This design was run with a modified .lib file in place of the original IHP SG13G2 PDK's. Gate delays, capacitances and power were changed (see the excerpt below), so these are not the results of the original IHP SG13G2. The PDK's .lef, .gds and wire RC files are unchanged.

### src/rtl/axi_uartlite_if.sv
// -----------------------------------------------------------------------------
// axi_uartlite_if
// AXI4-Lite bus bundle for the UART-lite style responder.
//   Write address : axi_awvalid, axi_awready, axi_awaddr[31:0], axi_awprot[2:0]
//   Write data    : axi_wvalid, axi_wready, axi_wdata[31:0], axi_wstrb[3:0]
//   Write resp    : axi_bvalid, axi_bready, axi_bresp[1:0]
//   Read address  : axi_arvalid, axi_arready, axi_araddr[31:0], axi_arprot[2:0]
//   Read data     : axi_rvalid, axi_rready, axi_rdata[31:0], axi_rresp[1:0]
// Modports: master (bus initiator), slave (the responder).
// -----------------------------------------------------------------------------
interface axi_uartlite_if;
  logic        axi_awvalid;
  logic        axi_awready;
  logic [31:0] axi_awaddr;
  logic [2:0]  axi_awprot;
  logic        axi_wvalid;
  logic        axi_wready;
  logic [31:0] axi_wdata;
  logic [3:0]  axi_wstrb;
  logic        axi_bvalid;
  logic        axi_bready;
  logic [1:0]  axi_bresp;
  logic        axi_arvalid;
  logic        axi_arready;
  logic [31:0] axi_araddr;
  logic [2:0]  axi_arprot;
  logic        axi_rvalid;
  logic        axi_rready;
  logic [31:0] axi_rdata;
  logic [1:0]  axi_rresp;

  modport master (
    output axi_awvalid, axi_awaddr, axi_awprot,
    input  axi_awready,
    output axi_wvalid, axi_wdata, axi_wstrb,
    input  axi_wready,
    input  axi_bvalid, axi_bresp,
    output axi_bready,
    output axi_arvalid, axi_araddr, axi_arprot,
    input  axi_arready,
    input  axi_rvalid, axi_rdata, axi_rresp,
    output axi_rready
  );

  modport slave (
    input  axi_awvalid, axi_awaddr, axi_awprot,
    output axi_awready,
    input  axi_wvalid, axi_wdata, axi_wstrb,
    output axi_wready,
    output axi_bvalid, axi_bresp,
    input  axi_bready,
    input  axi_arvalid, axi_araddr, axi_arprot,
    output axi_arready,
    output axi_rvalid, axi_rdata, axi_rresp,
    input  axi_rready
  );
endinterface

### src/rtl/axi_uartlite_responder.sv
// -----------------------------------------------------------------------------
// axi_uartlite_responder
// AXI4-Lite register front end for a byte stream UART: an RX FIFO filled by
// rx_valid strobes and drained by reads of 0x0, a TX FIFO filled by writes to
// 0x4 and drained over the tx_valid/tx_ready handshake, a STAT register at 0x8
// (read clears the sticky overrun flag) and a CTRL register at 0xC (flushes).
// Ports:
//   clk, rstn           clock, asynchronous active-low reset
//   bus                 AXI4-Lite slave modport (see axi_uartlite_if)
//   rx_valid, rx_data   one-cycle strobe carrying a received byte
//   tx_valid, tx_ready  byte-out handshake, tx_data is the TX FIFO head
// Parameter FIFO_DEPTH: entries per FIFO, power of two, at least 2.
// -----------------------------------------------------------------------------
module axi_uartlite_responder #(
  parameter int FIFO_DEPTH = 16
) (
  input  logic          clk,
  input  logic          rstn,
  axi_uartlite_if.slave bus,
  input  logic          rx_valid,
  input  logic [7:0]    rx_data,
  output logic          tx_valid,
  input  logic          tx_ready,
  output logic [7:0]    tx_data
);
  localparam int PW = $clog2(FIFO_DEPTH);
  localparam int CW = PW + 1;
  localparam logic [CW-1:0] FULL_CNT = CW'(FIFO_DEPTH);

  localparam logic [1:0] SEL_RX   = 2'd0;
  localparam logic [1:0] SEL_TX   = 2'd1;
  localparam logic [1:0] SEL_STAT = 2'd2;
  localparam logic [1:0] SEL_CTRL = 2'd3;

  logic          run;
  logic          aw_held, w_held, bvalid_q, rvalid_q, overrun;
  logic [1:0]    aw_sel;
  logic [7:0]    w_byte;
  logic [31:0]   rdata_q, rd_word, stat;

  logic [7:0]    rx_mem [FIFO_DEPTH];
  logic [PW-1:0] rx_wr, rx_rd;
  logic [CW-1:0] rx_cnt;
  logic [7:0]    tx_mem [FIFO_DEPTH];
  logic [PW-1:0] tx_wr, tx_rd;
  logic [CW-1:0] tx_cnt;

  logic awready_c, wready_c, arready_c;
  logic aw_fire, w_fire, ar_fire, do_write;
  logic [1:0] wr_sel, rd_sel;
  logic [7:0] wr_byte;
  logic rx_empty, rx_full, tx_empty, tx_full;
  logic rx_push, rx_pop, rx_drop, rx_flush, stat_rd;
  logic tx_push, tx_pop, tx_flush;
  logic unused_ok;

  // run stays low through reset so every ready is held low until the first
  // rising edge after rstn is released.
  assign awready_c = run & ~aw_held & ~bvalid_q;
  assign wready_c  = run & ~w_held & ~bvalid_q;
  assign arready_c = run & ~rvalid_q;

  assign aw_fire = bus.axi_awvalid & awready_c;
  assign w_fire  = bus.axi_wvalid & wready_c;
  assign ar_fire = bus.axi_arvalid & arready_c;

  // A write commits on the edge where address and data are both available,
  // whether each one was captured earlier or is handshaking right now.
  assign do_write = (aw_held | aw_fire) & (w_held | w_fire);
  assign wr_sel   = aw_held ? aw_sel : bus.axi_awaddr[3:2];
  assign wr_byte  = w_held ? w_byte : bus.axi_wdata[7:0];
  assign rd_sel   = bus.axi_araddr[3:2];

  assign rx_empty = (rx_cnt == '0);
  assign rx_full  = (rx_cnt == FULL_CNT);
  assign tx_empty = (tx_cnt == '0);
  assign tx_full  = (tx_cnt == FULL_CNT);

  assign stat = {26'b0, overrun, 1'b0, tx_full, tx_empty, rx_full, ~rx_empty};

  // A byte arriving on a full RX FIFO still fits when a read frees a slot on
  // the same edge; otherwise it is lost and recorded as an overrun.
  assign rx_pop   = ar_fire & (rd_sel == SEL_RX) & ~rx_empty;
  assign rx_push  = rx_valid & (~rx_full | rx_pop);
  assign rx_drop  = rx_valid & rx_full & ~rx_pop;
  assign rx_flush = do_write & (wr_sel == SEL_CTRL) & wr_byte[1];
  assign stat_rd  = ar_fire & (rd_sel == SEL_STAT);

  assign tx_push  = do_write & (wr_sel == SEL_TX) & ~tx_full;
  assign tx_pop   = ~tx_empty & tx_ready;
  assign tx_flush = do_write & (wr_sel == SEL_CTRL) & wr_byte[0];

  assign tx_valid = ~tx_empty;
  assign tx_data  = tx_mem[tx_rd];

  assign bus.axi_awready = awready_c;
  assign bus.axi_wready  = wready_c;
  assign bus.axi_arready = arready_c;
  assign bus.axi_bvalid  = bvalid_q;
  assign bus.axi_bresp   = 2'b00;
  assign bus.axi_rvalid  = rvalid_q;
  assign bus.axi_rdata   = rdata_q;
  assign bus.axi_rresp   = 2'b00;

  assign unused_ok = ^{bus.axi_awaddr[31:4], bus.axi_awaddr[1:0], bus.axi_awprot,
                       bus.axi_wdata[31:8], bus.axi_wstrb,
                       bus.axi_araddr[31:4], bus.axi_araddr[1:0], bus.axi_arprot};

  // Read data selected from the state as it stands before the AR edge.
  always_comb begin
    rd_word = '0;
    case (rd_sel)
      SEL_RX:   if (!rx_empty) rd_word = {24'b0, rx_mem[rx_rd]};
      SEL_STAT: rd_word = stat;
      default:  rd_word = '0;
    endcase
  end

  // Write channel: capture AW and W independently, respond once both are in.
  always_ff @(posedge clk or negedge rstn) begin
    if (!rstn) begin
      run      <= 1'b0;
      aw_held  <= 1'b0;
      aw_sel   <= '0;
      w_held   <= 1'b0;
      w_byte   <= '0;
      bvalid_q <= 1'b0;
    end else begin
      run <= 1'b1;
      if (do_write) begin
        aw_held  <= 1'b0;
        w_held   <= 1'b0;
        bvalid_q <= 1'b1;
      end else begin
        if (aw_fire) begin
          aw_held <= 1'b1;
          aw_sel  <= bus.axi_awaddr[3:2];
        end
        if (w_fire) begin
          w_held <= 1'b1;
          w_byte <= bus.axi_wdata[7:0];
        end
        if (bvalid_q && bus.axi_bready) bvalid_q <= 1'b0;
      end
    end
  end

  // Read channel: one outstanding read, data held until rready.
  always_ff @(posedge clk or negedge rstn) begin
    if (!rstn) begin
      rvalid_q <= 1'b0;
      rdata_q  <= '0;
    end else if (ar_fire) begin
      rvalid_q <= 1'b1;
      rdata_q  <= rd_word;
    end else if (rvalid_q && bus.axi_rready) begin
      rvalid_q <= 1'b0;
    end
  end

  // Sticky overrun: an RX flush always wins, a fresh overrun beats a STAT clear.
  always_ff @(posedge clk or negedge rstn) begin
    if (!rstn) begin
      overrun <= 1'b0;
    end else if (rx_flush) begin
      overrun <= 1'b0;
    end else if (rx_drop) begin
      overrun <= 1'b1;
    end else if (stat_rd) begin
      overrun <= 1'b0;
    end
  end

  // RX FIFO pointers and occupancy; flush overrides push and pop.
  always_ff @(posedge clk or negedge rstn) begin
    if (!rstn) begin
      rx_wr  <= '0;
      rx_rd  <= '0;
      rx_cnt <= '0;
    end else if (rx_flush) begin
      rx_wr  <= '0;
      rx_rd  <= '0;
      rx_cnt <= '0;
    end else begin
      if (rx_push) rx_wr <= rx_wr + 1'b1;
      if (rx_pop)  rx_rd <= rx_rd + 1'b1;
      if (rx_push && !rx_pop)      rx_cnt <= rx_cnt + 1'b1;
      else if (!rx_push && rx_pop) rx_cnt <= rx_cnt - 1'b1;
    end
  end

  always_ff @(posedge clk) begin
    if (rx_push && !rx_flush) rx_mem[rx_wr] <= rx_data;
  end

  // TX FIFO pointers and occupancy; flush overrides push and pop.
  always_ff @(posedge clk or negedge rstn) begin
    if (!rstn) begin
      tx_wr  <= '0;
      tx_rd  <= '0;
      tx_cnt <= '0;
    end else if (tx_flush) begin
      tx_wr  <= '0;
      tx_rd  <= '0;
      tx_cnt <= '0;
    end else begin
      if (tx_push) tx_wr <= tx_wr + 1'b1;
      if (tx_pop)  tx_rd <= tx_rd + 1'b1;
      if (tx_push && !tx_pop)      tx_cnt <= tx_cnt + 1'b1;
      else if (!tx_push && tx_pop) tx_cnt <= tx_cnt - 1'b1;
    end
  end

  always_ff @(posedge clk) begin
    if (tx_push && !tx_flush) tx_mem[tx_wr] <= wr_byte;
  end
endmodule
### src/flat_wrapper.sv
// flat-port wrapper written by rule: the top's interface ports become plain ports
module axi_uartlite_responder_flat 
#(
  parameter int FIFO_DEPTH = 16
)
  (clk, rstn, rx_valid, rx_data, tx_valid, tx_ready, tx_data, bus_axi_awvalid, bus_axi_awaddr, bus_axi_awprot, bus_axi_awready, bus_axi_wvalid, bus_axi_wdata, bus_axi_wstrb, bus_axi_wready, bus_axi_bvalid, bus_axi_bresp, bus_axi_bready, bus_axi_arvalid, bus_axi_araddr, bus_axi_arprot, bus_axi_arready, bus_axi_rvalid, bus_axi_rdata, bus_axi_rresp, bus_axi_rready);
  axi_uartlite_if bus_i ();
  input  logic clk;
  input  logic rstn;
  input  logic rx_valid;
  input  logic [7:0] rx_data;
  output logic tx_valid;
  input  logic tx_ready;
  output logic [7:0] tx_data;
  input wire logic [$bits(bus_i.axi_awvalid)-1:0] bus_axi_awvalid;
  input wire logic [$bits(bus_i.axi_awaddr)-1:0] bus_axi_awaddr;
  input wire logic [$bits(bus_i.axi_awprot)-1:0] bus_axi_awprot;
  output wire logic [$bits(bus_i.axi_awready)-1:0] bus_axi_awready;
  input wire logic [$bits(bus_i.axi_wvalid)-1:0] bus_axi_wvalid;
  input wire logic [$bits(bus_i.axi_wdata)-1:0] bus_axi_wdata;
  input wire logic [$bits(bus_i.axi_wstrb)-1:0] bus_axi_wstrb;
  output wire logic [$bits(bus_i.axi_wready)-1:0] bus_axi_wready;
  output wire logic [$bits(bus_i.axi_bvalid)-1:0] bus_axi_bvalid;
  output wire logic [$bits(bus_i.axi_bresp)-1:0] bus_axi_bresp;
  input wire logic [$bits(bus_i.axi_bready)-1:0] bus_axi_bready;
  input wire logic [$bits(bus_i.axi_arvalid)-1:0] bus_axi_arvalid;
  input wire logic [$bits(bus_i.axi_araddr)-1:0] bus_axi_araddr;
  input wire logic [$bits(bus_i.axi_arprot)-1:0] bus_axi_arprot;
  output wire logic [$bits(bus_i.axi_arready)-1:0] bus_axi_arready;
  output wire logic [$bits(bus_i.axi_rvalid)-1:0] bus_axi_rvalid;
  output wire logic [$bits(bus_i.axi_rdata)-1:0] bus_axi_rdata;
  output wire logic [$bits(bus_i.axi_rresp)-1:0] bus_axi_rresp;
  input wire logic [$bits(bus_i.axi_rready)-1:0] bus_axi_rready;
  assign bus_i.axi_awvalid = bus_axi_awvalid;
  assign bus_i.axi_awaddr = bus_axi_awaddr;
  assign bus_i.axi_awprot = bus_axi_awprot;
  assign bus_axi_awready = bus_i.axi_awready;
  assign bus_i.axi_wvalid = bus_axi_wvalid;
  assign bus_i.axi_wdata = bus_axi_wdata;
  assign bus_i.axi_wstrb = bus_axi_wstrb;
  assign bus_axi_wready = bus_i.axi_wready;
  assign bus_axi_bvalid = bus_i.axi_bvalid;
  assign bus_axi_bresp = bus_i.axi_bresp;
  assign bus_i.axi_bready = bus_axi_bready;
  assign bus_i.axi_arvalid = bus_axi_arvalid;
  assign bus_i.axi_araddr = bus_axi_araddr;
  assign bus_i.axi_arprot = bus_axi_arprot;
  assign bus_axi_arready = bus_i.axi_arready;
  assign bus_axi_rvalid = bus_i.axi_rvalid;
  assign bus_axi_rdata = bus_i.axi_rdata;
  assign bus_axi_rresp = bus_i.axi_rresp;
  assign bus_i.axi_rready = bus_axi_rready;
  axi_uartlite_responder #(.FIFO_DEPTH(FIFO_DEPTH)) u_core (.clk(clk), .rstn(rstn), .bus(bus_i), .rx_valid(rx_valid), .rx_data(rx_data), .tx_valid(tx_valid), .tx_ready(tx_ready), .tx_data(tx_data));
endmodule
### config.mk
export PLATFORM = ihp-sg13g2
export DESIGN_NAME = axi_uartlite_responder_flat
export DESIGN_NICKNAME = d
export VERILOG_FILES = /design/src/rtl/axi_uartlite_if.sv /design/src/rtl/axi_uartlite_responder.sv /design/src/flat_wrapper.sv
export SDC_FILE = /design/constraint.sdc
export NUM_CORES = 1
export LEC_CHECK = 0
export BUFFER_PORTS_ARGS = -buffer_cell sg13g2_buf_4
export CORE_MARGIN = 25
export CORE_UTILIZATION = 60
export DETAILED_ROUTE_END_ITERATION = 10
export LIB_FILES = /design/modified/sg13g2_stdcell_typ_1p20V_25C.lib
export PLACE_DENSITY = 0.91
export SETUP_SLACK_MARGIN = 0.5
export SLEW_MARGIN = 20
export SYNTH_ARGS = -nofsm -noshare
export SYNTH_HDL_FRONTEND = slang
export SYNTH_SLANG_ARGS = --single-unit
### constraint.sdc
create_clock -name clk -period 2.2 [get_ports clk]
set_clock_uncertainty 0.1 [all_clocks]
set_input_delay 0.44 -clock clk [delete_from_list [all_inputs] [get_ports clk]]
set_output_delay 0.44 -clock clk [all_outputs]
set_load 0.05 [all_outputs]
### ihp-sg13g2_excerpts/config.mk
# Excerpt of ihp-sg13g2/config.mk
# The design's config.mk overrides what is set with ?=.
export DONT_USE_CELLS += \
sg13g2_lgcp_1 \
sg13g2_sighold \
sg13g2_slgcp_1 \
sg13g2_dfrbp_2
export MIN_ROUTING_LAYER    ?= Metal2
export MAX_ROUTING_LAYER    ?= Metal5
### ihp-sg13g2_excerpts/tech.lef
# Excerpt of ihp-sg13g2/lef/sg13g2_tech.lef
LAYER Metal1
  TYPE ROUTING ;
  DIRECTION HORIZONTAL ;
  PITCH 0.42 ;
  WIDTH 0.16 ;
END Metal1
LAYER Metal2
  TYPE ROUTING ;
  DIRECTION VERTICAL ;
  PITCH 0.48 ;
  WIDTH 0.20 ;
END Metal2
LAYER Metal3
  TYPE ROUTING ;
  DIRECTION HORIZONTAL ;
  PITCH 0.42 ;
  WIDTH 0.20 ;
END Metal3
LAYER Metal4
  TYPE ROUTING ;
  DIRECTION VERTICAL ;
  PITCH 0.48 ;
  WIDTH 0.20 ;
END Metal4
LAYER Metal5
  TYPE ROUTING ;
  DIRECTION HORIZONTAL ;
  PITCH 0.42 ;
  WIDTH 0.20 ;
END Metal5
# Excerpt of ihp-sg13g2/lef/sg13g2_stdcell.lef
SITE CoreSite
  CLASS CORE ;
  SIZE 0.48 BY 3.78 ;
END CoreSite
### ihp-sg13g2_excerpts/setRC.tcl
# Excerpt of ihp-sg13g2/setRC.tcl
# kohm/um and pF/um, for estimates until the routed wires are extracted.
set_layer_rc -layer Metal2 -resistance 2.53519E-03 -capacitance 1.69121E-04
set_layer_rc -layer Metal3 -resistance 1.54329E-03 -capacitance 1.82832E-04
set_layer_rc -layer Metal4 -resistance 6.31424E-04 -capacitance 1.66454E-04
set_layer_rc -layer Metal5 -resistance 6.84051E-04 -capacitance 8.57431E-05
set_wire_rc -signal -resistance 2.07259E-03 -capacitance 1.73072E-04
set_wire_rc -clock -resistance 2.48603E-03 -capacitance 1.44812E-04
### ihp-sg13g2_excerpts/modified/cells.lib
/* modified .lib: these are not the original PDK's values */
/* An excerpt, not the whole library; the values are the modified ones that the flow read. Cells:
   for some kinds of gate, the type with the most total area after synthesis of the first run. Some
   cells of the worst setup path after layout of the first run are included. Some of that path's
   arcs have their delay table, with only the index points near the path's slews and loads. Of an
   arc's conditions, only those that set its delay on the path are kept. The other tables are
   samples, cut to their first index points. Other cells, attributes and tables are omitted. */
/* /design/modified/sg13g2_stdcell_typ_1p20V_25C.lib (modified) */
library (sg13g2_stdcell_typ_1p20V_25C) {
  delay_model : table_lookup;
  capacitive_load_unit (1,pf);
  leakage_power_unit : "1pW";
  time_unit : "1ns";
  voltage_unit : "1V";
  input_threshold_pct_fall : 50;
  input_threshold_pct_rise : 50;
  nom_voltage : 1.2;
  output_threshold_pct_fall : 50;
  output_threshold_pct_rise : 50;
  slew_lower_threshold_pct_fall : 20;
  slew_lower_threshold_pct_rise : 20;
  slew_upper_threshold_pct_fall : 80;
  slew_upper_threshold_pct_rise : 80;
  power_lut_template (POWER_7x7ds1) {
    variable_1 : input_transition_time;
    variable_2 : total_output_net_capacitance;
  }
  lu_table_template (TIMING_DELAY_7x7ds1) {
    variable_1 : input_net_transition;
    variable_2 : total_output_net_capacitance;
  }
  power_lut_template (passive_POWER_7x1ds1) {
    variable_1 : input_transition_time;
  }
  cell (sg13g2_a21oi_1) {
    area : 9.072;
    cell_leakage_power : 235.823;
    pin (Y) {
      direction : "output";
      function : "!((A1*A2)+B1)";
      max_capacitance : 0.3;
      timing () {
        related_pin : "A1";
        timing_sense : negative_unate;
        timing_type : combinational;
        cell_rise (TIMING_DELAY_7x7ds1) {
          index_1 ("0.0186, 0.0966");
          index_2 ("0.001, 0.0234, 0.039");
          values ( \
            "0.0455029, 0.173342, 0.260674", \
            "0.0704684, 0.204827, 0.29257" \
          );
        }
      }
    }
    pin (A1) {
      direction : "input";
      capacitance : 0.00418935;
    }
    pin (A2) {
      direction : "input";
      capacitance : 0.00423879;
    }
    pin (B1) {
      direction : "input";
      capacitance : 0.00400082;
    }
  }
  cell (sg13g2_and2_1) {
    area : 9.072;
    cell_leakage_power : 262.835;
    pin (X) {
      direction : "output";
      function : "(A*B)";
      max_capacitance : 0.3;
      timing () {
        related_pin : "A";
        timing_sense : positive_unate;
        timing_type : combinational;
        cell_rise (TIMING_DELAY_7x7ds1) {
          index_1 ("0.0186, 0.0966");
          index_2 ("0.001, 0.0234, 0.039");
          values ( \
            "0.0722643, 0.147239, 0.194876", \
            "0.107351, 0.183387, 0.23094" \
          );
        }
      }
    }
    pin (A) {
      direction : "input";
      capacitance : 0.00287309;
    }
    pin (B) {
      direction : "input";
      capacitance : 0.00286582;
    }
  }
  cell (sg13g2_buf_1) {
    area : 7.2576;
    cell_leakage_power : 257.039;
    pin (X) {
      direction : "output";
      function : "A";
      max_capacitance : 0.3;
      timing () {
        related_pin : "A";
        timing_sense : positive_unate;
        timing_type : combinational;
        cell_rise (TIMING_DELAY_7x7ds1) {
          index_1 ("0.0186, 0.0966");
          index_2 ("0.001, 0.0234");
          values ( \
            "0.0342936, 0.0795673", \
            "0.0572523, 0.102967" \
          );
        }
      }
      internal_power () {
        related_pin : "A";
        rise_power (POWER_7x7ds1) {
          index_1 ("0.0186, 0.0966");
          index_2 ("0.001, 0.0234, 0.039");
          values ( \
            "0.00520012, 0.00557322, 0.00556364", \
            "0.00495318, 0.00525899, 0.00532888" \
          );
        }
      }
    }
    pin (A) {
      direction : "input";
      capacitance : 0.00230866;
    }
  }
  cell (sg13g2_buf_4) {
    area : 14.5152;
    pin (X) {
      direction : "output";
      function : "A";
      max_capacitance : 1.2;
      timing () {
        related_pin : "A";
        timing_sense : positive_unate;
        timing_type : combinational;
        cell_fall (TIMING_DELAY_7x7ds1) {
          index_1 ("0.0186, 0.0966");
          index_2 ("0.001, 0.0936");
          values ( \
            "0.0430868, 0.0873857", \
            "0.0688931, 0.113888" \
          );
        }
      }
    }
    pin (A) {
      direction : "input";
      capacitance : 0.00377619;
    }
  }
  cell (sg13g2_buf_8) {
    area : 23.5872;
    pin (X) {
      direction : "output";
      function : "A";
      max_capacitance : 2.4;
      timing () {
        related_pin : "A";
        timing_sense : positive_unate;
        timing_type : combinational;
        cell_rise (TIMING_DELAY_7x7ds1) {
          index_1 ("0.0186, 0.0966, 0.174");
          index_2 ("0.001, 0.1872");
          values ( \
            "0.0385506, 0.0888106", \
            "0.0646382, 0.11571", \
            "0.0816104, 0.134037" \
          );
        }
      }
    }
    pin (A) {
      direction : "input";
      capacitance : 0.0087371;
    }
  }
  cell (sg13g2_dfrbpq_1) {
    area : 48.9888;
    cell_leakage_power : 821.931;
    pin (Q) {
      direction : "output";
      function : "IQ";
      max_capacitance : 0.3;
    }
    pin (CLK) {
      direction : "input";
      capacitance : 0.00304665;
      internal_power () {
        rise_power (passive_POWER_7x1ds1) {
          index_1 ("0.0186, 0.0966");
          values ( \
            "0.00916884, 0.00884821" \
          );
        }
      }
    }
    pin (D) {
      direction : "input";
      capacitance : 0.00156158;
    }
    pin (RESET_B) {
      direction : "input";
      capacitance : 0.00559533;
    }
    ff (IQ,IQN) {
      clear : "RESET_B'";
      clocked_on : "CLK";
      next_state : "D";
    }
  }
  cell (sg13g2_dfrbpq_2) {
    area : 50.8032;
    pin (Q) {
      direction : "output";
      function : "IQ";
      max_capacitance : 0.6;
      timing () {
        related_pin : "CLK";
        timing_sense : non_unate;
        timing_type : rising_edge;
        cell_rise (TIMING_DELAY_7x7ds1) {
          index_1 ("0.0186, 0.0966, 0.174");
          index_2 ("0.001, 0.0468");
          values ( \
            "0.190926, 0.272739", \
            "0.233732, 0.315535", \
            "0.263015, 0.3448" \
          );
        }
      }
    }
    pin (CLK) {
      direction : "input";
      capacitance : 0.00305697;
    }
    pin (D) {
      direction : "input";
      capacitance : 0.00156561;
    }
    pin (RESET_B) {
      direction : "input";
      capacitance : 0.00564379;
    }
    ff (IQ,IQN) {
      clear : "RESET_B'";
      clocked_on : "CLK";
      next_state : "D";
    }
  }
  cell (sg13g2_inv_1) {
    area : 5.4432;
    cell_leakage_power : 102.065;
    pin (Y) {
      direction : "output";
      function : "!(A)";
      max_capacitance : 0.3;
      timing () {
        related_pin : "A";
        timing_sense : negative_unate;
        timing_type : combinational;
        cell_rise (TIMING_DELAY_7x7ds1) {
          index_1 ("0.0186, 0.0966, 0.174");
          index_2 ("0.001, 0.0234, 0.039");
          values ( \
            "0.0248833, 0.102725, 0.155046", \
            "0.0481984, 0.154129, 0.208534", \
            "0.0598458, 0.194846, 0.255597" \
          );
        }
      }
    }
    pin (A) {
      direction : "input";
      capacitance : 0.00378503;
    }
  }
  cell (sg13g2_mux2_1) {
    area : 18.144;
    cell_leakage_power : 426.166;
    pin (X) {
      direction : "output";
      function : "(!S*A0)+(S*A1)";
      max_capacitance : 0.3;
      internal_power () {
        related_pin : "S";
        rise_power (POWER_7x7ds1) {
          index_1 ("0.0186, 0.0966, 0.174");
          index_2 ("0.001, 0.0234, 0.039");
          values ( \
            "0.0117998, 0.0122946, 0.0123303", \
            "0.0116811, 0.0121507, 0.0122267", \
            "0.0116405, 0.0120181, 0.0120982" \
          );
        }
      }
    }
    pin (A0) {
      direction : "input";
      capacitance : 0.00375374;
    }
    pin (A1) {
      direction : "input";
      capacitance : 0.00389422;
    }
    pin (S) {
      direction : "input";
      capacitance : 0.00681792;
    }
  }
  cell (sg13g2_mux4_1) {
    area : 38.1024;
    pin (X) {
      direction : "output";
      function : "(A0*(!S0*!S1))+(A1*(S0*!S1))+(A2*(!S0*S1))+(A3*(S0*S1))";
      max_capacitance : 0.3;
      timing () {
        related_pin : "A3";
        timing_sense : positive_unate;
        timing_type : combinational;
        cell_fall (TIMING_DELAY_7x7ds1) {
          index_1 ("0.0966, 0.174");
          index_2 ("0.001, 0.0234");
          values ( \
            "0.220429, 0.308505", \
            "0.247589, 0.336261" \
          );
        }
      }
      timing () {
        related_pin : "S0";
        timing_sense : negative_unate;
        timing_type : combinational;
        when : "(A2 * !A3 * S1)";
        cell_fall (TIMING_DELAY_7x7ds1) {
          index_1 ("0.0186, 0.0966");
          index_2 ("0.001, 0.0234, 0.039");
          values ( \
            "0.21237, 0.300599, 0.344445", \
            "0.255527, 0.343602, 0.387566" \
          );
        }
      }
    }
    pin (A0) {
      direction : "input";
      capacitance : 0.00375624;
    }
    pin (A1) {
      direction : "input";
      capacitance : 0.00372565;
    }
    pin (A2) {
      direction : "input";
      capacitance : 0.00375442;
    }
    pin (A3) {
      direction : "input";
      capacitance : 0.00383779;
    }
    pin (S0) {
      direction : "input";
      capacitance : 0.0111359;
    }
    pin (S1) {
      direction : "input";
      capacitance : 0.00677437;
    }
  }
  cell (sg13g2_nand2_1) {
    area : 7.2576;
    cell_leakage_power : 116.994;
    pin (Y) {
      direction : "output";
      function : "!(A*B)";
      max_capacitance : 0.3;
      timing () {
        related_pin : "A";
        timing_sense : negative_unate;
        timing_type : combinational;
        cell_rise (TIMING_DELAY_7x7ds1) {
          index_1 ("0.0186, 0.0966");
          index_2 ("0.001, 0.0234");
          values ( \
            "0.0270344, 0.103364", \
            "0.0520097, 0.15412" \
          );
        }
      }
    }
    pin (A) {
      direction : "input";
      capacitance : 0.00294365;
    }
    pin (B) {
      direction : "input";
      capacitance : 0.00303768;
    }
  }
  cell (sg13g2_nor3_2) {
    area : 16.3296;
    cell_leakage_power : 347.278;
    pin (Y) {
      direction : "output";
      function : "!(A+B+C)";
      max_capacitance : 0.6;
      timing () {
        related_pin : "A";
        timing_sense : negative_unate;
        timing_type : combinational;
        cell_rise (TIMING_DELAY_7x7ds1) {
          index_1 ("0.0186, 0.0966, 0.174");
          index_2 ("0.001, 0.0468");
          values ( \
            "0.0712168, 0.280003", \
            "0.0967882, 0.307908", \
            "0.111971, 0.33008" \
          );
        }
      }
    }
    pin (A) {
      direction : "input";
      capacitance : 0.00719961;
    }
    pin (B) {
      direction : "input";
      capacitance : 0.00718975;
    }
    pin (C) {
      direction : "input";
      capacitance : 0.00696481;
    }
  }
  cell (sg13g2_o21ai_1) {
    area : 9.072;
    cell_leakage_power : 168.431;
    pin (Y) {
      direction : "output";
      function : "!((A1+A2)*B1)";
      max_capacitance : 0.3;
      timing () {
        related_pin : "A1";
        timing_sense : negative_unate;
        timing_type : combinational;
        cell_rise (TIMING_DELAY_7x7ds1) {
          index_1 ("0.0186, 0.0966, 0.174");
          index_2 ("0.001, 0.0234, 0.039");
          values ( \
            "0.0588205, 0.196792, 0.291266", \
            "0.0839065, 0.225308, 0.320031", \
            "0.100218, 0.249713, 0.344783" \
          );
        }
      }
    }
    pin (A1) {
      direction : "input";
      capacitance : 0.00377614;
    }
    pin (A2) {
      direction : "input";
      capacitance : 0.00374147;
    }
    pin (B1) {
      direction : "input";
      capacitance : 0.00359479;
    }
  }
  cell (sg13g2_or3_1) {
    area : 12.7008;
    cell_leakage_power : 179.227;
    pin (X) {
      direction : "output";
      function : "(A+B+C)";
      max_capacitance : 0.3;
      timing () {
        related_pin : "A";
        timing_sense : positive_unate;
        timing_type : combinational;
        cell_rise (TIMING_DELAY_7x7ds1) {
          index_1 ("0.0186, 0.0966, 0.174");
          index_2 ("0.001, 0.0234");
          values ( \
            "0.0593919, 0.121621", \
            "0.0970066, 0.159599", \
            "0.12258, 0.186177" \
          );
        }
      }
    }
    pin (A) {
      direction : "input";
      capacitance : 0.00326873;
    }
    pin (B) {
      direction : "input";
      capacitance : 0.00318481;
    }
    pin (C) {
      direction : "input";
      capacitance : 0.00302788;
    }
  }
  cell (sg13g2_tiehi) {
    area : 7.2576;
    cell_leakage_power : 97.551;
    pin (L_HI) {
      direction : "output";
      function : "1";
    }
  }
  cell (sg13g2_xor2_1) {
    area : 14.5152;
    cell_leakage_power : 421.383;
    pin (X) {
      direction : "output";
      function : "(A^B)";
      max_capacitance : 0.3;
      timing () {
        related_pin : "A";
        timing_sense : non_unate;
        timing_type : combinational;
        cell_rise (TIMING_DELAY_7x7ds1) {
          index_1 ("0.0186, 0.0966, 0.174");
          index_2 ("0.001, 0.0234");
          values ( \
            "0.0416956, 0.135374", \
            "0.0620111, 0.158875", \
            "0.0744435, 0.178657" \
          );
        }
      }
    }
    pin (A) {
      direction : "input";
      capacitance : 0.00649216;
    }
    pin (B) {
      direction : "input";
      capacitance : 0.00580324;
    }
  }
}
(results with the modified .lib)
# Word level (Yosys, flattened, before mapping)
# Memory sizes are Yosys's and may differ from the RTL's.
# Index checks and enable logic that the tools add are counted.
[word_totals]
register_bits = 74
ram_bits = 256
input_bits = 123
word_cells = 127
mem_count = 2
[classes]
n_addsub = 8
eq_ne = 5
muxes = 33
bitwise = 34
reduce_logical = 30
[mem_list]
columns = ["name", "words", "width", "rd", "rd_ports_with_merged_regs", "write_ports", "line", "source"]
rows = [
  ["u_core.rx_mem", 16, 8, 1, 0, 1, "axi_uartlite_responder.sv:41", "logic [7:0] rx_mem [FIFO_DEPTH];"],
  ["u_core.tx_mem", 16, 8, 1, 0, 1, "axi_uartlite_responder.sv:44", "logic [7:0] tx_mem [FIFO_DEPTH];"],
]
[ops]
columns = ["operator", "count"]
rows = [
  ["$pmux W32 S2", 1],
  ["$mux W4", 8],
  ["$mux W5", 6],
  ["$and A1 B1 Y1", 21],
  ["$add A4 B1 Y4 const B", 4],
  ["$mux W8", 2],
  ["$reduce_bool A2 Y1", 8],
  ["$mux W1", 15],
  ["$add A5 B1 Y5 const B", 2],
  ["$eq A5 B5 Y1 const B", 2],
  ["$logic_not A5 Y1", 2],
  ["$not A1 Y1", 10],
  ["$sub A5 B1 Y5 const B", 2],
  ["$reduce_bool A3 Y1", 3],
  ["$logic_and A1 B1 Y1", 8],
  ["$logic_not A1 Y1", 6],
  ["$eq A2 B2 Y1 const B", 2],
  ["$reduce_and A2 Y1", 2],
  ["$or A1 B1 Y1", 3],
  ["$eq A2 B1 Y1 const B", 1],
  ["$logic_not A2 Y1", 1],
  ["$mux W2", 1],
]

# Depth between registers and ports, before layout
# Gate-level depths: netlist of the first run.
[depth]
ltp_word = 13
mapped_depth = 10
mapped_depth_nobuf = 5

# Least setup slack after synthesis of the first run
# No wires, ideal clock.
[synth_path]
path_kind = "register to output"
from = "register u_core.tx_rd[2]"
to = "output tx_data[2]"
t_arrival_ps = 1218
t_required_ps = 1660
path_slack_ps = 442
path_stages_with_launch = 6
path_buffers = 3
cell_sequence = "dfrbpq_1 -> buf_2 -> buf_2 -> buf_2 -> mux4_1 -> mux4_1"
[synth_via]
elab_chain_cells = 1
[synth_rtl]
columns = ["element", "line", "source"]
rows = [
  ["start: declaration", "axi_uartlite_responder.sv:45", "logic [PW-1:0] tx_wr, tx_rd;"],
  ["start signal: assignment", "axi_uartlite_responder.sv:208", "if (tx_pop) tx_rd <= tx_rd + 1'b1;"],
  ["$mem_v2 Z16 W8", "-", ""],
  ["end: declaration", "flat_wrapper.sv:14", "output logic [7:0] tx_data;"],
]
# No other way between the ends.

# Worst setup path after layout of the first run
[layout_path]
from = "register u_core.tx_rd[1]"
to = "output tx_data[5]"
# The elaborated chain is that of the path after synthesis.

# Use of the excerpt's cells after synthesis of the first run
[synth_cells_by_type]
columns = ["cell", "count", "total_area_um2"]
rows = [
  ["dfrbpq_1", 306, 14990.6],
  ["mux2_1", 304, 5515.8],
  ["mux4_1", 62, 2362.3],
  ["buf_1", 89, 645.9],
  ["buf_8", 21, 495.3],
  ["nor3_2", 18, 293.9],
  ["buf_4", 17, 246.8],
  ["a21oi_1", 27, 244.9],
  ["o21ai_1", 27, 244.9],
  ["nand2_1", 32, 232.2],
  ["or3_1", 11, 139.7],
  ["xor2_1", 9, 130.6],
  ["and2_1", 9, 81.6],
  ["inv_1", 15, 81.6],
  ["tiehi", 1, 7.3],
  ["types not in the excerpt (23)", 187, 1970.4],
  ["total", 1135, 27684.1],
]

# Worst setup path after layout of the first run, arc by arc
# Loads are pin plus wire capacitance. Wire resistance can move a delay away from a plain table lookup.
[layout_path_start]
path_kind = "register to output"
launch_clock_arrival_ns = 0.2021
[layout_path_arcs]
columns = ["cell", "pins", "edge_in_out", "input_wire_delay_ns", "input_slew_ns", "fanout", "output_load_pF", "cell_delay_ns", "t_out_ns"]
rows = [
  ["dfrbpq_2", "CLK->Q", "rise->rise", 0.0000, 0.0179, 4, 0.0323, 0.2460, 0.4481],
  ["buf_1", "A->X", "rise->rise", 0.0009, 0.0871, 1, 0.0176, 0.0880, 0.5371],
  ["buf_8", "A->X", "rise->rise", 0.0005, 0.0553, 8, 0.1114, 0.0793, 0.6169],
  ["mux4_1", "S0->X", "rise->fall", 0.0029, 0.0472, 1, 0.0188, 0.2978, 0.9176],
  ["mux4_1", "A3->X", "fall->fall", 0.0004, 0.0971, 1, 0.0137, 0.2705, 1.1885],
  ["buf_4", "A->X", "fall->fall", 0.0003, 0.0836, 1, 0.0558, 0.0900, 1.2789],
]
[layout_path_end]
t_arrival_ns = 1.2805
t_required_ns = 1.6600
path_slack_ns = 0.3795

(results with the modified .lib)
==> summary.md, run 1 <==
| Metric | Value |
|---|---|
| Maximum number of pins on one net before global-route repair | 9 |
| Max Root-Sink Buffers | 3 |
| Final hold violation count | 0 |
| RSZ-0062 raised after global routing | true |
| Post-synthesis cell type with the largest combined area | dfrbpq_1 |
| Areal power density over the cells | between 600 and 700 nW/um^2 |
| Layout cell share with drive strength beyond 1 | around 16% |
| Number of antenna violations at the first check in global routing | 0 |
| H-tree depth | 3 |
| Share of the core filled with cells | 73.3% |
| Largest cells by area after synthesis | dfrbpq_1 (54%), mux2_1 (20%), mux4_1 (8.5%) |
| Number of tap instances | 0 |
| Crit path arrival time | around 1.3 ns |
| Initial core utilization | approximately three fifths |
| Most used routing layer | Metal2 |
| 1st-pass router iterations | 5 |
| PnR Total Power | between 20 and 25 mW |
| Remaining antenna violation count | 0 |
| Die width | 265 um |
| # DRC | 0 |
| Max Cap Viol | 0 |
| Result of the run | completed |
| Die Y | roughly 260 um |
| Number of buffers inserted during clock tree synthesis | 48 |
| Post-Route Setup TNS | 0 ns |
| Number of max-fanout violations in the final report | 0 |
| Master cell of the clock root buffer | buf_8 |
| Most common library cell in the layout ignoring fill and taps | mux2_1 |
| Worst-case headroom to the max-slew limit | roughly 83% |
| Cell Area, Synth | 27,700 um^2 |
| Clock transition at path regs | 0.02 ns |
| Area fraction of the dominant cell type after synthesis | 54.1% |
| Largest voltage drop on the vdd net | 0.0118 V |
| Vias/cell | about 6.7 |
| Number of port buffers | 50 |
| Via count | between 10,000 and 15,000 |
| Post-synthesis cell count | around 1,100 |
| Min-delay worst type | flip-flop to flip-flop |
| Boundary pin count | 173 |
| Placed cell count | between 1,000 and 1,500 |
| Synth-to-layout area growth | 20.0% |
| Data required time of the critical path | 1.66 ns |
| TritonCTS Sinks | around 310 |
| Final standard cell count with taps included and fillers excluded | around 1,600 |
| Portion of the clock cycle consumed by the worst path in the final layout | between 80% and 90% |
| Weighted congestion reported at the end of routability-driven placement | slightly below 0.5 |
| Total congestion overflow after global routing | 0 |
| Endpoints failing setup | 0 |
| Critical Path Sink Type | primary output |
| Latest clock arrival within the worst-skew pair | 0.21 ns |
| Drt wl/cell | ~37 um |
| Worst-Margin Slew | between 0.4 and 0.5 ns |
| Crit Path Max Fanout | 8 |
| WL final | ~57,000 um |
| Syn_area_per_cell | between 20 and 25 um^2 |
| Final HPWL from detailed placement | 35,500 um |
| Most used cells in the layout excluding fill and tap cells | mux2_1 (303), dfrbpq_1 (296), tiehi (257), buf_1 (110), buf_4 (64) |
| Gr usage total | ~10% |
| Achievable Freq | 0.549 GHz |
| GR Metal4 Demand/Resource | 0.670% |
| Row Count | 56 |
| TritonCTS clock tree | built |
| Share of the yosys chip area belonging to registers | 54.1% |
| Warnings, synthesis | 1 |
| NumNets Final | around 1,700 |
| Leak Pwr | 1870 nW |
| Starting DRT DRC Count | 912 |
| Die outline area | ~70,000 um^2 |
| Kind of critical path | flip-flop to primary output |
| Nature of the critical path startpoint | flip-flop |
| Synthesis-stage register bit count | approximately 310 |
| Metal2 Use GR | 26.8% |
| Min Tclk post-route | 1.82 ns |
| Metal3 Resource Use GR | a little over an eighth |
| Number of global-route vias before repair | between 10,000 and 15,000 |
| First-pass GRT wire length | 80,100 um |
| Number of pins with negative max-slew slack in the final report | 0 |
| Area of the placeable core | around 45,000 um^2 |
| Count of cell types in the netlist | 38 |
| Diode count | 0 |
-- flip-flops by register name, indices dropped and copies added, names as in the netlist, 4 cells and up --
register / cells
u_core.rx_cnt: 5
u_core.tx_cnt: 5
u_core.rx_mem: 128
u_core.tx_mem: 128
u_core.tx_rd: 4
u_core.tx_wr: 4
u_core.w_byte: 8
u_core.bus.axi_rdata: 8
u_core.rx_wr: 4
u_core.rx_rd: 4
-- layer usage --
metal	vias to the layer above	routed length [um]
Metal1	4915	-
Metal2	4996	31400
Metal3	546	21300
Metal4	6	4640
Metal5	-	48
-- cell usage after synthesis, drive strengths merged --
cell type / n
a21o: 3
a21oi: 28
a221oi: 4
a22oi: 1
and2: 9
and3: 4
and4: 3
buf: 155
dfrbpq: 306
inv: 15
mux2: 304
mux4: 62
nand2: 35
nand2b: 11
nand3: 18
nand3b: 8
nand4: 7
nor2: 40
nor2b: 21
nor3: 25
nor4: 18
o21ai: 27
or2: 5
or3: 11
tiehi: 1
tielo: 1
xnor2: 4
xor2: 9
-- through the flow --
step / hold slack [ns] / setup WS, ns / cell area, um^2
final: 0.222 / 0.380 / 33200
after CTS: 0.222 / 0.427 / 32800
after global placement: 0.217 / 0.0460 / 29800
after floorplan: 0.218 / 0.464 / 29800
after global routing: 0.242 / 0.316 / 33200
after detailed placement: 0.217 / 0.0389 / 29800
-- area by class of cell --
| cell class | instances | area [um^2] |
|---|---|---|
| clock buffer | 50 | 2040 |
| clock inverter | 1 | 10.9 |
| multi-input combinational | 657 | 10900 |
| fill | 1561 | 12100 |
| tie | 285 | 2070 |
| sequential | 306 | 15000 |
| inverter | 15 | 83.5 |
| timing repair buffer | 250 | 3080 |
-- worst max-delay path: stages, from the launching register on --
cell	delay (ns)
dfrbpq_2	0.25
buf_1	0.09
buf_8	0.08
mux4_1	0.30
mux4_1	0.27
buf_4	0.09
-- final timing paths --
path	start	end	slack, ns	cells after the start
worst max-delay path	u_core.tx_rd[1]	tx_data[5]	0.38	5
worst min-delay path	u_core.bus.axi_rdata[4]	u_core.bus.axi_rdata[4]	0.22	2
worst max register to register	u_core.bus.axi_bvalid	u_core.tx_mem[9][4]	0.43	12
worst min register to register	u_core.bus.axi_rdata[4]	u_core.bus.axi_rdata[4]	0.22	2
max in group asynchronous	rstn	u_core.w_byte[0]	1.13	4
min in group asynchronous	rstn	u_core.overrun	0.32	1
-- power by group --
| group | internal [mW] | switching (mW) |
|---|---|---|
| clock network | 2.70 | 1.75 |
| registers | 8.30 | 0.979 |
| logic | 4.01 | 2.86 |
| total | 15.0 | 5.59 |
-- cell families (layout without fill, tap and decap cells) --
kind of cell | count (synthesis) | in the layout | share of synthesized area, %
XOR/XNOR | 13 | 13 | 0.682
flip-flops | 306 | 306 | 54.1
other | 2 | 285 | 0.0524
multiplexers | 366 | 366 | 28.5
AO/OA/AOI/OAI | 63 | 63 | 2.21
AND/OR/NAND/NOR | 215 | 215 | 8.09
buffers and inverters | 170 | 316 | 6.36
-- repair_timing --
action                                  CTS  global route
setup buffers                            41            28
endpoints found under the setup margin  272           195
gates resized for setup                  65            40
pin swaps                                20            15
hold buffers                              0             0
No activity file was read; power rests on OpenSTA's default activity.
==> run 2, diff against run 1 <==
--- a/config.mk
+++ b/config.mk
@@ -5,12 +5,13 @@
 export SDC_FILE = /design/constraint.sdc
 export NUM_CORES = 1
 export LEC_CHECK = 0
+export ABC_AREA = 1
 export BUFFER_PORTS_ARGS = -buffer_cell sg13g2_buf_4
 export CORE_MARGIN = 25
-export CORE_UTILIZATION = 60
+export CORE_UTILIZATION = 53
 export DETAILED_ROUTE_END_ITERATION = 10
 export LIB_FILES = /design/modified/sg13g2_stdcell_typ_1p20V_25C.lib
-export PLACE_DENSITY = 0.91
+export PLACE_DENSITY = 0.85
 export SETUP_SLACK_MARGIN = 0.5
 export SLEW_MARGIN = 20
 export SYNTH_ARGS = -nofsm -noshare
==> constraint.sdc (replaced) <==
create_clock -name clk -period 1.5 [get_ports clk]
set_clock_uncertainty 0.1 [all_clocks]
set_input_delay 0.3 -clock clk [delete_from_list [all_inputs] [get_ports clk]]
set_output_delay 0.3 -clock clk [all_outputs]
set_load 0.05 [all_outputs]
(results with the modified .lib)
==> run 2 against run 1 <==
Net effect:
- the run now ends with negative setup slack unresolved
- synthesized area decreased by 2.9%
- non-clock buffer count increased by 413
- first-iteration DRC count increased to 2.9 times the previous value
- utilization increased by 7.8 points
- critical endpoint is now u_core.tx_cnt[4]
- highest routed layer unchanged
- final cell count increased by 65%
- combinational power increased by 100%
- flip-flop and latch count unchanged
- wire length increased by 83%
- count of clock-buffer cells in the layout unchanged
- setup slack got worse by 0.95 ns
- sequential power increased by 45%
- largest cell class unchanged
- critical path type is now flip-flop to flip-flop
- critical path depth increased by 14
==> summary.md, run 2 <==
| Metric | Value |
|---|---|
| Cell Area, Synth | 26,900 um^2 (was 27,700 um^2) |
| Post-synthesis cell type with the largest combined area | dfrbpq_1 (unchanged) |
| Number of port buffers | 50 (unchanged) |
| Latest clock arrival within the worst-skew pair | 0.21 ns (about the same) |
| Most used standard cell by instance count after synthesis | o21ai_1 (was dfrbpq_1) |
| WL final | 105,000 um (was 57,400 um) |
| Synthesis-stage register bit count | 306 (unchanged) |
| # DRC | 0 (unchanged) |
| Critical Path Sink Type | flip-flop (was primary output) |
| CP peak stage delay | 0.23 ns (was 0.30 ns) |
| Via count | 18,800 (was 10,500) |
| Maximum number of pins on one net before global-route repair | 9 (unchanged) |
| Buffers & Inverters on Critical Path | 7 (was 3) |
| Starting DRT DRC Count | 2,649 (was 912) |
| Metal3 Wirelength | 38,700 um (was 21,300 um) |
| Largest registers | u_core.rx_mem (128), u_core.tx_mem (128) (unchanged) |
| Data required time of the critical path | 1.44 ns (was 1.66 ns) |
| Die Y | 275 um (was 265 um) |
| Total congestion overflow after global routing | 0 (unchanged) |
| Die outline area | 75,800 um^2 (was 70,100 um^2) |
| Drt wl/cell | 40.6 um (was 36.7 um) |
| PnR Total Power | 34.4 mW (was 20.6 mW) |
| Areal power density over the cells | 846 nW/um^2 (was 620 nW/um^2) |
| Number of tap instances | 0 (unchanged) |
| Amount of wire on Metal4 after detailed routing | 22,700 um (was 4640 um) |
| Most used cells in the layout excluding fill and tap cells | o21ai_1 (337), buf_1 (320), dfrbpq_1 (294), nand2_2 (273), tiehi (257) (was mux2_1 (303), dfrbpq_1 (296), tiehi (257), buf_1 (110), buf_4 (64)) |
| Min Tclk post-route | between 2 and 2.5 ns |
| Area of the placeable core | 50,100 um^2 (was 45,300 um^2) |
| RSZ-0062 raised after global routing | true (unchanged) |
| Boundary pin count | 173 (unchanged) |
| Leak Pwr | 2000 nW (was 1870 nW) |
| Final standard cell count with taps included and fillers excluded | 2,588 (was 1,564) |
| Post-synthesis cell count | 1,719 (was 1,135) |
| Row Count | 59 (was 56) |
| Gr usage total | 13.6% (was 9.92%) |
| NumNets Final | 2,711 (was 1,686) |
| Min-delay worst type | input pin to flip-flop (was flip-flop to flip-flop) |
| Synth-to-layout area growth | 51.1% (was 20.0%) |
| Kind of critical path | flip-flop to flip-flop (was flip-flop to primary output) |
| Layout cell share with drive strength beyond 1 | 33.2% (was 15.5%) |
| Final critical-path setup slack | -0.575 ns (was 0.380 ns) |
| Hold Path Stages | 2 (unchanged) |
| Largest cells by area after synthesis | dfrbpq_1 (56%), o21ai_1 (11%), nand2_1 (8.6%) (was dfrbpq_1 (54%), mux2_1 (20%), mux4_1 (8.5%)) |
| Nature of the critical path startpoint | flip-flop (unchanged) |
| Area fraction of the dominant cell type after synthesis | 55.7% (was 54.1%) |
| Initial core utilization | 53.7% (was 61.1%) |
| Number of max-fanout violations in the final report | 0 (unchanged) |
| Remaining antenna violation count | 0 (unchanged) |
| Warnings, synthesis | 1 (unchanged) |
| Clock transition at path regs | 0.02 ns (about the same) |
| Syn_area_per_cell | 15.6 um^2 (was 24.4 um^2) |
| Wire length the detailed router placed on Metal2 | 42,600 um (was 31,400 um) |
| Failing checks | negative setup slack |
| Total stage count of the critical path | 19 (was 5) |
| Share of the yosys chip area belonging to registers | 55.7% (was 54.1%) |
| Design area | 40,600 um^2 (was 33,200 um^2) |
| Number of buffers inserted during clock tree synthesis | 48 (unchanged) |
| Final HPWL from detailed placement | 44,300 um (was 35,500 um) |
| Final hold violation count | 0 (unchanged) |
| Portion of the clock cycle consumed by the worst path in the final layout | 138% |
| Max Cap Viol | 0 (unchanged) |
| Number of fillers in the final layout | 1,355 (was 1,561) |
| Area of placed instances | 32,200 um^2 (was 29,800 um^2) |
| Crit Path Max Fanout | 3 (was 8) |
| Number of hold buffers added after cts | 0 (unchanged) |
| Count of cell types in the netlist | 34 (was 38) |
| Number of antenna violations at the first check in global routing | 0 (unchanged) |
| Kind of cell adding the most delay to the critical path | simple AND/OR/NAND/NOR gates (was multiplexers) |
| Achievable Freq | around 0.48 GHz |
| First-pass GRT wire length | 122,000 um (was 80,100 um) |
| Worst-case headroom to the max-slew limit | 82.9% (was 83.2%) |
| Endpoints failing setup | 300 (was 0) |
| Worst Reg2Reg Path Length in Cells | 19 (was 12) |
| Crit path arrival time | 2.02 ns (was 1.28 ns) |
| Master cell of the clock root buffer | buf_8 (unchanged) |
| Placed cell count | 2,257 (was 1,444) |
| 1st-pass router iterations | 5 (unchanged) |
| Weighted congestion reported at the end of routability-driven placement | 0.513 (was 0.485) |
| Cells along the critical path | inv_4, nor3_2, nand2_2, nand2b_2, buf_2, inv_4, nor2_2, nand2_2, buf_8, buf_16, nor2_2, nor2_2, inv_1, o21ai_1, buf_4, nand3_1, nand2_2, nand2_1, nor2b_1 (was buf_1, buf_8, mux4_1, mux4_1, buf_4) |
| Number of pins with negative max-slew slack in the final report | 0 (unchanged) |
| Max Root-Sink Buffers | 3 (unchanged) |
| Result of the run | finished, violations left (was completed) |
| Leading cell types by count after synthesis | o21ai_1 (337), nand2_1 (319), dfrbpq_1 (306), inv_1 (171), nor2_1 (116) (was dfrbpq_1 (306), mux2_1 (304), buf_1 (89), mux4_1 (62), nor2_1 (39)) |
| Number of global-route vias before repair | 15,900 (was 10,500) |
| Diode count | 0 (unchanged) |
| H-tree depth | 3 (unchanged) |
| Ys flop type | dfrbpq_1 (unchanged) |
| Die width | 275 um (was 265 um) |
| Max stage delay cell, worst path | dfrbpq_2 (was mux4_1) |
| Vias/cell | 7.28 (was 6.69) |
| Largest voltage drop on the vdd net | 0.0211 V (was 0.0118 V) |
| TritonCTS Sinks | 306 (unchanged) |
| TritonCTS clock tree | built (unchanged) |
| Most common library cell in the layout ignoring fill and taps | o21ai_1 (was mux2_1) |
| Worst-Margin Slew | 0.429 ns (was 0.422 ns) |
| Post-Route Setup TNS | -111.85 ns (was 0 ns) |
| Reg2reg setup slack | -0.57 ns (was 0.43 ns) |
-- run 2: report_power, final --
group	switching [mW]	total, mW	internal [mW]
Sequential	1.58	13.5	11.9
Clock	2.86	6.89	4.03
Combinational	8.91	14.0	5.12
Total	13.3	34.4	21.0
-- run 2: stage by stage --
stage	hold slack, ns	setup slack (ns)	utilization (%)
after floorplan	0.200	-0.514	-
after global placement	0.210	-0.241	64.3
after detailed placement	0.214	-0.277	64.3
after CTS	0.106	-0.203	74.8
after global routing	0.102	-0.634	81.1
final	0.121	-0.575	81.1
-- run 2: layer usage --
metal   vias to the layer above  part of all wire, %  track usage (%)
Metal5                        -                 0.83            0.108
Metal3                     2576                   37             18.8
Metal1                     7361                    -                -
Metal4                      132                   22             2.37
Metal2                     8769                   41             35.1
-- run 2: worst paths after layout --
path                                           from                      end
worst max-delay path                     u_core.run         u_core.tx_cnt[4]
worst min-delay path                 bus_axi_rready    u_core.bus.axi_rvalid
worst max register to register           u_core.run         u_core.tx_cnt[4]
worst min register to register  u_core.tx_mem[1][7]      u_core.tx_mem[1][7]
max in group asynchronous                      rstn  u_core.bus.axi_rdata[4]
min in group asynchronous                      rstn         u_core.w_byte[0]
-- run 2: area by class of cell --
cell class              instances  area [um^2]  share of cell area, %
clock buffers                  50         2070                   5.10
inverters                     181         1160                   2.84
multi-input cells            1103        11100                   27.4
flip-flops and latches        306        15000                   37.0
tie cells                     285         2070                   5.09
repair buffers                663         9180                   22.6
-- run 2: kinds of logic (layout without fill, tap and decap cells) --
group	after synthesis	after routing	synth area share, %
multiplexers	3	3	0.202
AND/OR/NAND/NOR	588	588	17.6
XOR/XNOR	8	8	0.432
flip-flops	306	306	55.7
buffers and inverters	308	894	8.04
AO/OA/AOI/OAI	504	504	18.0
other	2	285	0.0540
-- run 2: repair_timing --
item                                    CTS  global route
endpoints found under the setup margin  313           318
pin swaps                                49           103
setup buffers                           146           135
gates resized for setup                 325           315
==> run 3, diff against run 2 <==
--- a/config.mk
+++ b/config.mk
@@ -13,6 +13,7 @@
 export LIB_FILES = /design/modified/sg13g2_stdcell_typ_1p20V_25C.lib
 export PLACE_DENSITY = 0.85
 export SETUP_SLACK_MARGIN = 0.5
+export SKIP_LAST_GASP = 1
 export SLEW_MARGIN = 20
 export SYNTH_ARGS = -nofsm -noshare
 export SYNTH_HDL_FRONTEND = slang
(results with the modified .lib)
==> run 3 against run 2 <==
Net effect:
- the run still ends with negative setup slack unresolved
- critical path depth stayed put
- fmax is 2.0% lower
- first-iteration DRC count is 5.7% higher
- via count is 0.37% lower
- largest cell class unchanged
- largest power group unchanged
- final cell count is 1.0% higher
- highest routed layer unchanged
==> summary.md, run 3 (synthesis results as in run 2) <==
| Metric | Value |
|---|---|
| Die Y | 275 um (unchanged) |
| Crit Path Max Fanout | 5 (was 3) |
| Crit path arrival time | 2.04 ns (was 2.02 ns) |
| NumNets Final | 2,738 (was 2,711) |
| RSZ-0062 raised after global routing | true (unchanged) |
| Leak Pwr | 1980 nW (was 2000 nW) |
| Library cell appearing most often on the critical path | nor2_2 |
| Nature of the critical path startpoint | flip-flop (unchanged) |
| Post-Route Setup TNS | -130.26 ns (was -111.85 ns) |
| Tightest hold margin | 0.131 ns (was 0.121 ns) |
| Layout cell share with drive strength beyond 1 | 33.4% (was 33.2%) |
| Max Cap Viol | 0 (unchanged) |
| Data required time of the critical path | 1.43 ns (was 1.44 ns) |
| Number of buffers inserted during clock tree synthesis | 48 (unchanged) |
| Number of antenna violations at the first check in global routing | 0 (unchanged) |
| # DRC | 0 (unchanged) |
| H-tree depth | 3 (unchanged) |
| Initial core utilization | 53.7% (unchanged) |
| Area of placed instances | 32,200 um^2 (unchanged) |
| Weighted congestion reported at the end of routability-driven placement | 0.513 (unchanged) |
| Design area | 41,100 um^2 (was 40,600 um^2) |
| Worst setup slack after placement | -0.277 ns (unchanged) |
| Endpoints failing setup | 298 (was 300) |
| Diode count | 0 (unchanged) |
| Boundary pin count | 173 (unchanged) |
| TritonCTS Sinks | 306 (unchanged) |
| Area of the placeable core | 50,100 um^2 (unchanged) |
| Final HPWL from detailed placement | 44,300 um (unchanged) |
| Die outline area | 75,800 um^2 (unchanged) |
| Starting DRT DRC Count | 2,800 (was 2,649) |
| Max Root-Sink Buffers | 3 (unchanged) |
| Achievable Freq | 0.472 GHz (was 0.482 GHz) |
| Number of port buffers | 50 (unchanged) |
| CP peak stage delay | 0.23 ns (about the same) |
| Gate power share | 41.5% (was 40.8%) |
| Buffers & Inverters on Critical Path | 10 (was 7) |
| Min-delay worst type | input pin to flip-flop (unchanged) |
| Latest clock arrival within the worst-skew pair | 0.21 ns (about the same) |
| Master cell of the clock root buffer | buf_8 (unchanged) |
| Worst-case headroom to the max-slew limit | 84.9% (was 82.9%) |
| Largest voltage drop on the vdd net | 0.0231 V (was 0.0211 V) |
| Clock transition at path regs | 0.02 ns (about the same) |
| Kind of critical path | flip-flop to flip-flop (unchanged) |
| Total congestion overflow after global routing | 0 (unchanged) |
| Kind of cell adding the most delay to the critical path | simple AND/OR/NAND/NOR gates (unchanged) |
| PnR Total Power | 34.6 mW (was 34.4 mW) |
| Failing checks | negative setup slack (unchanged) |
| Vias/cell | 7.18 (was 7.28) |
| Row Count | 59 (unchanged) |
| Largest registers | u_core.rx_mem (128), u_core.tx_mem (128) (unchanged) |
| Cell internal pwr | 21.3 mW (was 21.0 mW) |
| Max stage delay cell, worst path | dfrbpq_2 (unchanged) |
| Placed cell count | 2,257 (unchanged) |
| Share of the core filled with cells | 82.1% (was 81.1%) |
| Remaining antenna violation count | 0 (unchanged) |
| Die width | 275 um (unchanged) |
| Number of global-route vias before repair | 15,500 (was 15,900) |
| Synth-to-layout area growth | 52.9% (was 51.1%) |
| Number of pins with negative max-slew slack in the final report | 0 (unchanged) |
| Final critical-path setup slack | -0.617 ns (was -0.575 ns) |
| Cells along the critical path | inv_4, buf_1, nor3_2, buf_1, buf_2, a21oi_1, nor2_2, nand2_2, buf_2, nor2_2, inv_2, nor2_2, inv_4, buf_2, nor2_2, buf_8, buf_16, nand2_2, o21ai_1 (was inv_4, nor3_2, nand2_2, nand2b_2, buf_2, inv_4, nor2_2, nand2_2, buf_8, buf_16, nor2_2, nor2_2, inv_1, o21ai_1, buf_4, nand3_1, nand2_2, nand2_1, nor2b_1) |
| WL final | 105,000 um (about the same) |
| Min Tclk post-route | 2.12 ns (was 2.07 ns) |
| Sw power | 13.3 mW (about the same) |
| Sequential share of power | 38.8% (was 39.2%) |
| Part of the power in the clock network | 19.8% (was 20.0%) |
| Final standard cell count with taps included and fillers excluded | 2,615 (was 2,588) |
| Areal power density over the cells | 842 nW/um^2 (was 846 nW/um^2) |
| Most common library cell in the layout ignoring fill and taps | o21ai_1 (unchanged) |
| Critical Path Sink Type | flip-flop (unchanged) |
| Share of total power consumed by net switching | 38.5% (was 38.8%) |
| Number of tap instances | 0 (unchanged) |
| Most used cells in the layout excluding fill and tap cells | o21ai_1 (337), buf_1 (328), dfrbpq_1 (294), nand2_2 (267), tiehi (257) (was o21ai_1 (337), buf_1 (320), dfrbpq_1 (294), nand2_2 (273), tiehi (257)) |
| 1st-pass router iterations | 5 (unchanged) |
| Number of max-fanout violations in the final report | 0 (unchanged) |
| Result of the run | finished, violations left (unchanged) |
| Drt wl/cell | 40.0 um (was 40.6 um) |
| Maximum number of pins on one net before global-route repair | 9 (unchanged) |
| Portion of the clock cycle consumed by the worst path in the final layout | 141% (was 138%) |
| Gr usage total | 13.1% (was 13.6%) |
| Via count | 18,800 (about the same) |
| First-pass GRT wire length | 117,000 um (was 122,000 um) |
| Worst-Margin Slew | 0.378 ns (was 0.429 ns) |
| Final hold violation count | 0 (unchanged) |
| TritonCTS clock tree | built (unchanged) |
run 3: power by group through the flow:
stage | sequential, mW | combinational (mW) | clock (mW)
2_1_floorplan | 12.7 | 6.48 | 0
3_3_place_gp | 12.8 | 9.05 | 0
3_5_place_dp | 12.9 | 9.37 | 0
4_1_cts | 13.0 | 10.6 | 6.48
5_1_grt | 13.5 | 14.9 | 7.00
6_report | 13.4 | 14.4 | 6.85
run 3: what timing repair did:
item	CTS	global route
setup endpoints to repair	313	318
pin swaps	49	80
setup buffers	146	162
hold buffers	0	0
gates resized for setup	283	393
run 3: layer usage:
metal / global-route usage [%] / share of wire, % / up-vias / wire length [um]
Metal2: 33.8 / 42 / 8847 / 43700
Metal4: 1.67 / 20 / 73 / 20700
Metal3: 18.4 / 38 / 2444 / 39700
Metal1: - / - / 7404 / -
Metal5: 0.0676 / 0.50 / - / 520
run 3: layout make-up:
| class | instances | area, um^2 |
|---|---|---|
| tie | 285 | 2070 |
| inverter | 181 | 1170 |
| multi-input combinational | 1103 | 11100 |
| fill | 1277 | 8970 |
| timing repair buffer | 690 | 9690 |
| sequential | 306 | 15000 |
| clock buffer | 50 | 2070 |
run 3: worst paths after layout:
kind                                      endpoint            startpoint  cells past startpoint  slack, ns
setup / recovery               u_core.tx_mem[7][1]            u_core.run                     19      -0.62
hold / removal               u_core.bus.axi_rvalid        bus_axi_rready                      2       0.13
setup reg to reg               u_core.tx_mem[7][1]            u_core.run                     19      -0.62
hold reg to reg               u_core.rx_mem[13][7]  u_core.rx_mem[13][7]                      2       0.23
max in group asynchronous  u_core.bus.axi_rdata[4]                  rstn                      3       0.68
min in group asynchronous         u_core.w_byte[0]                  rstn                      1       0.20
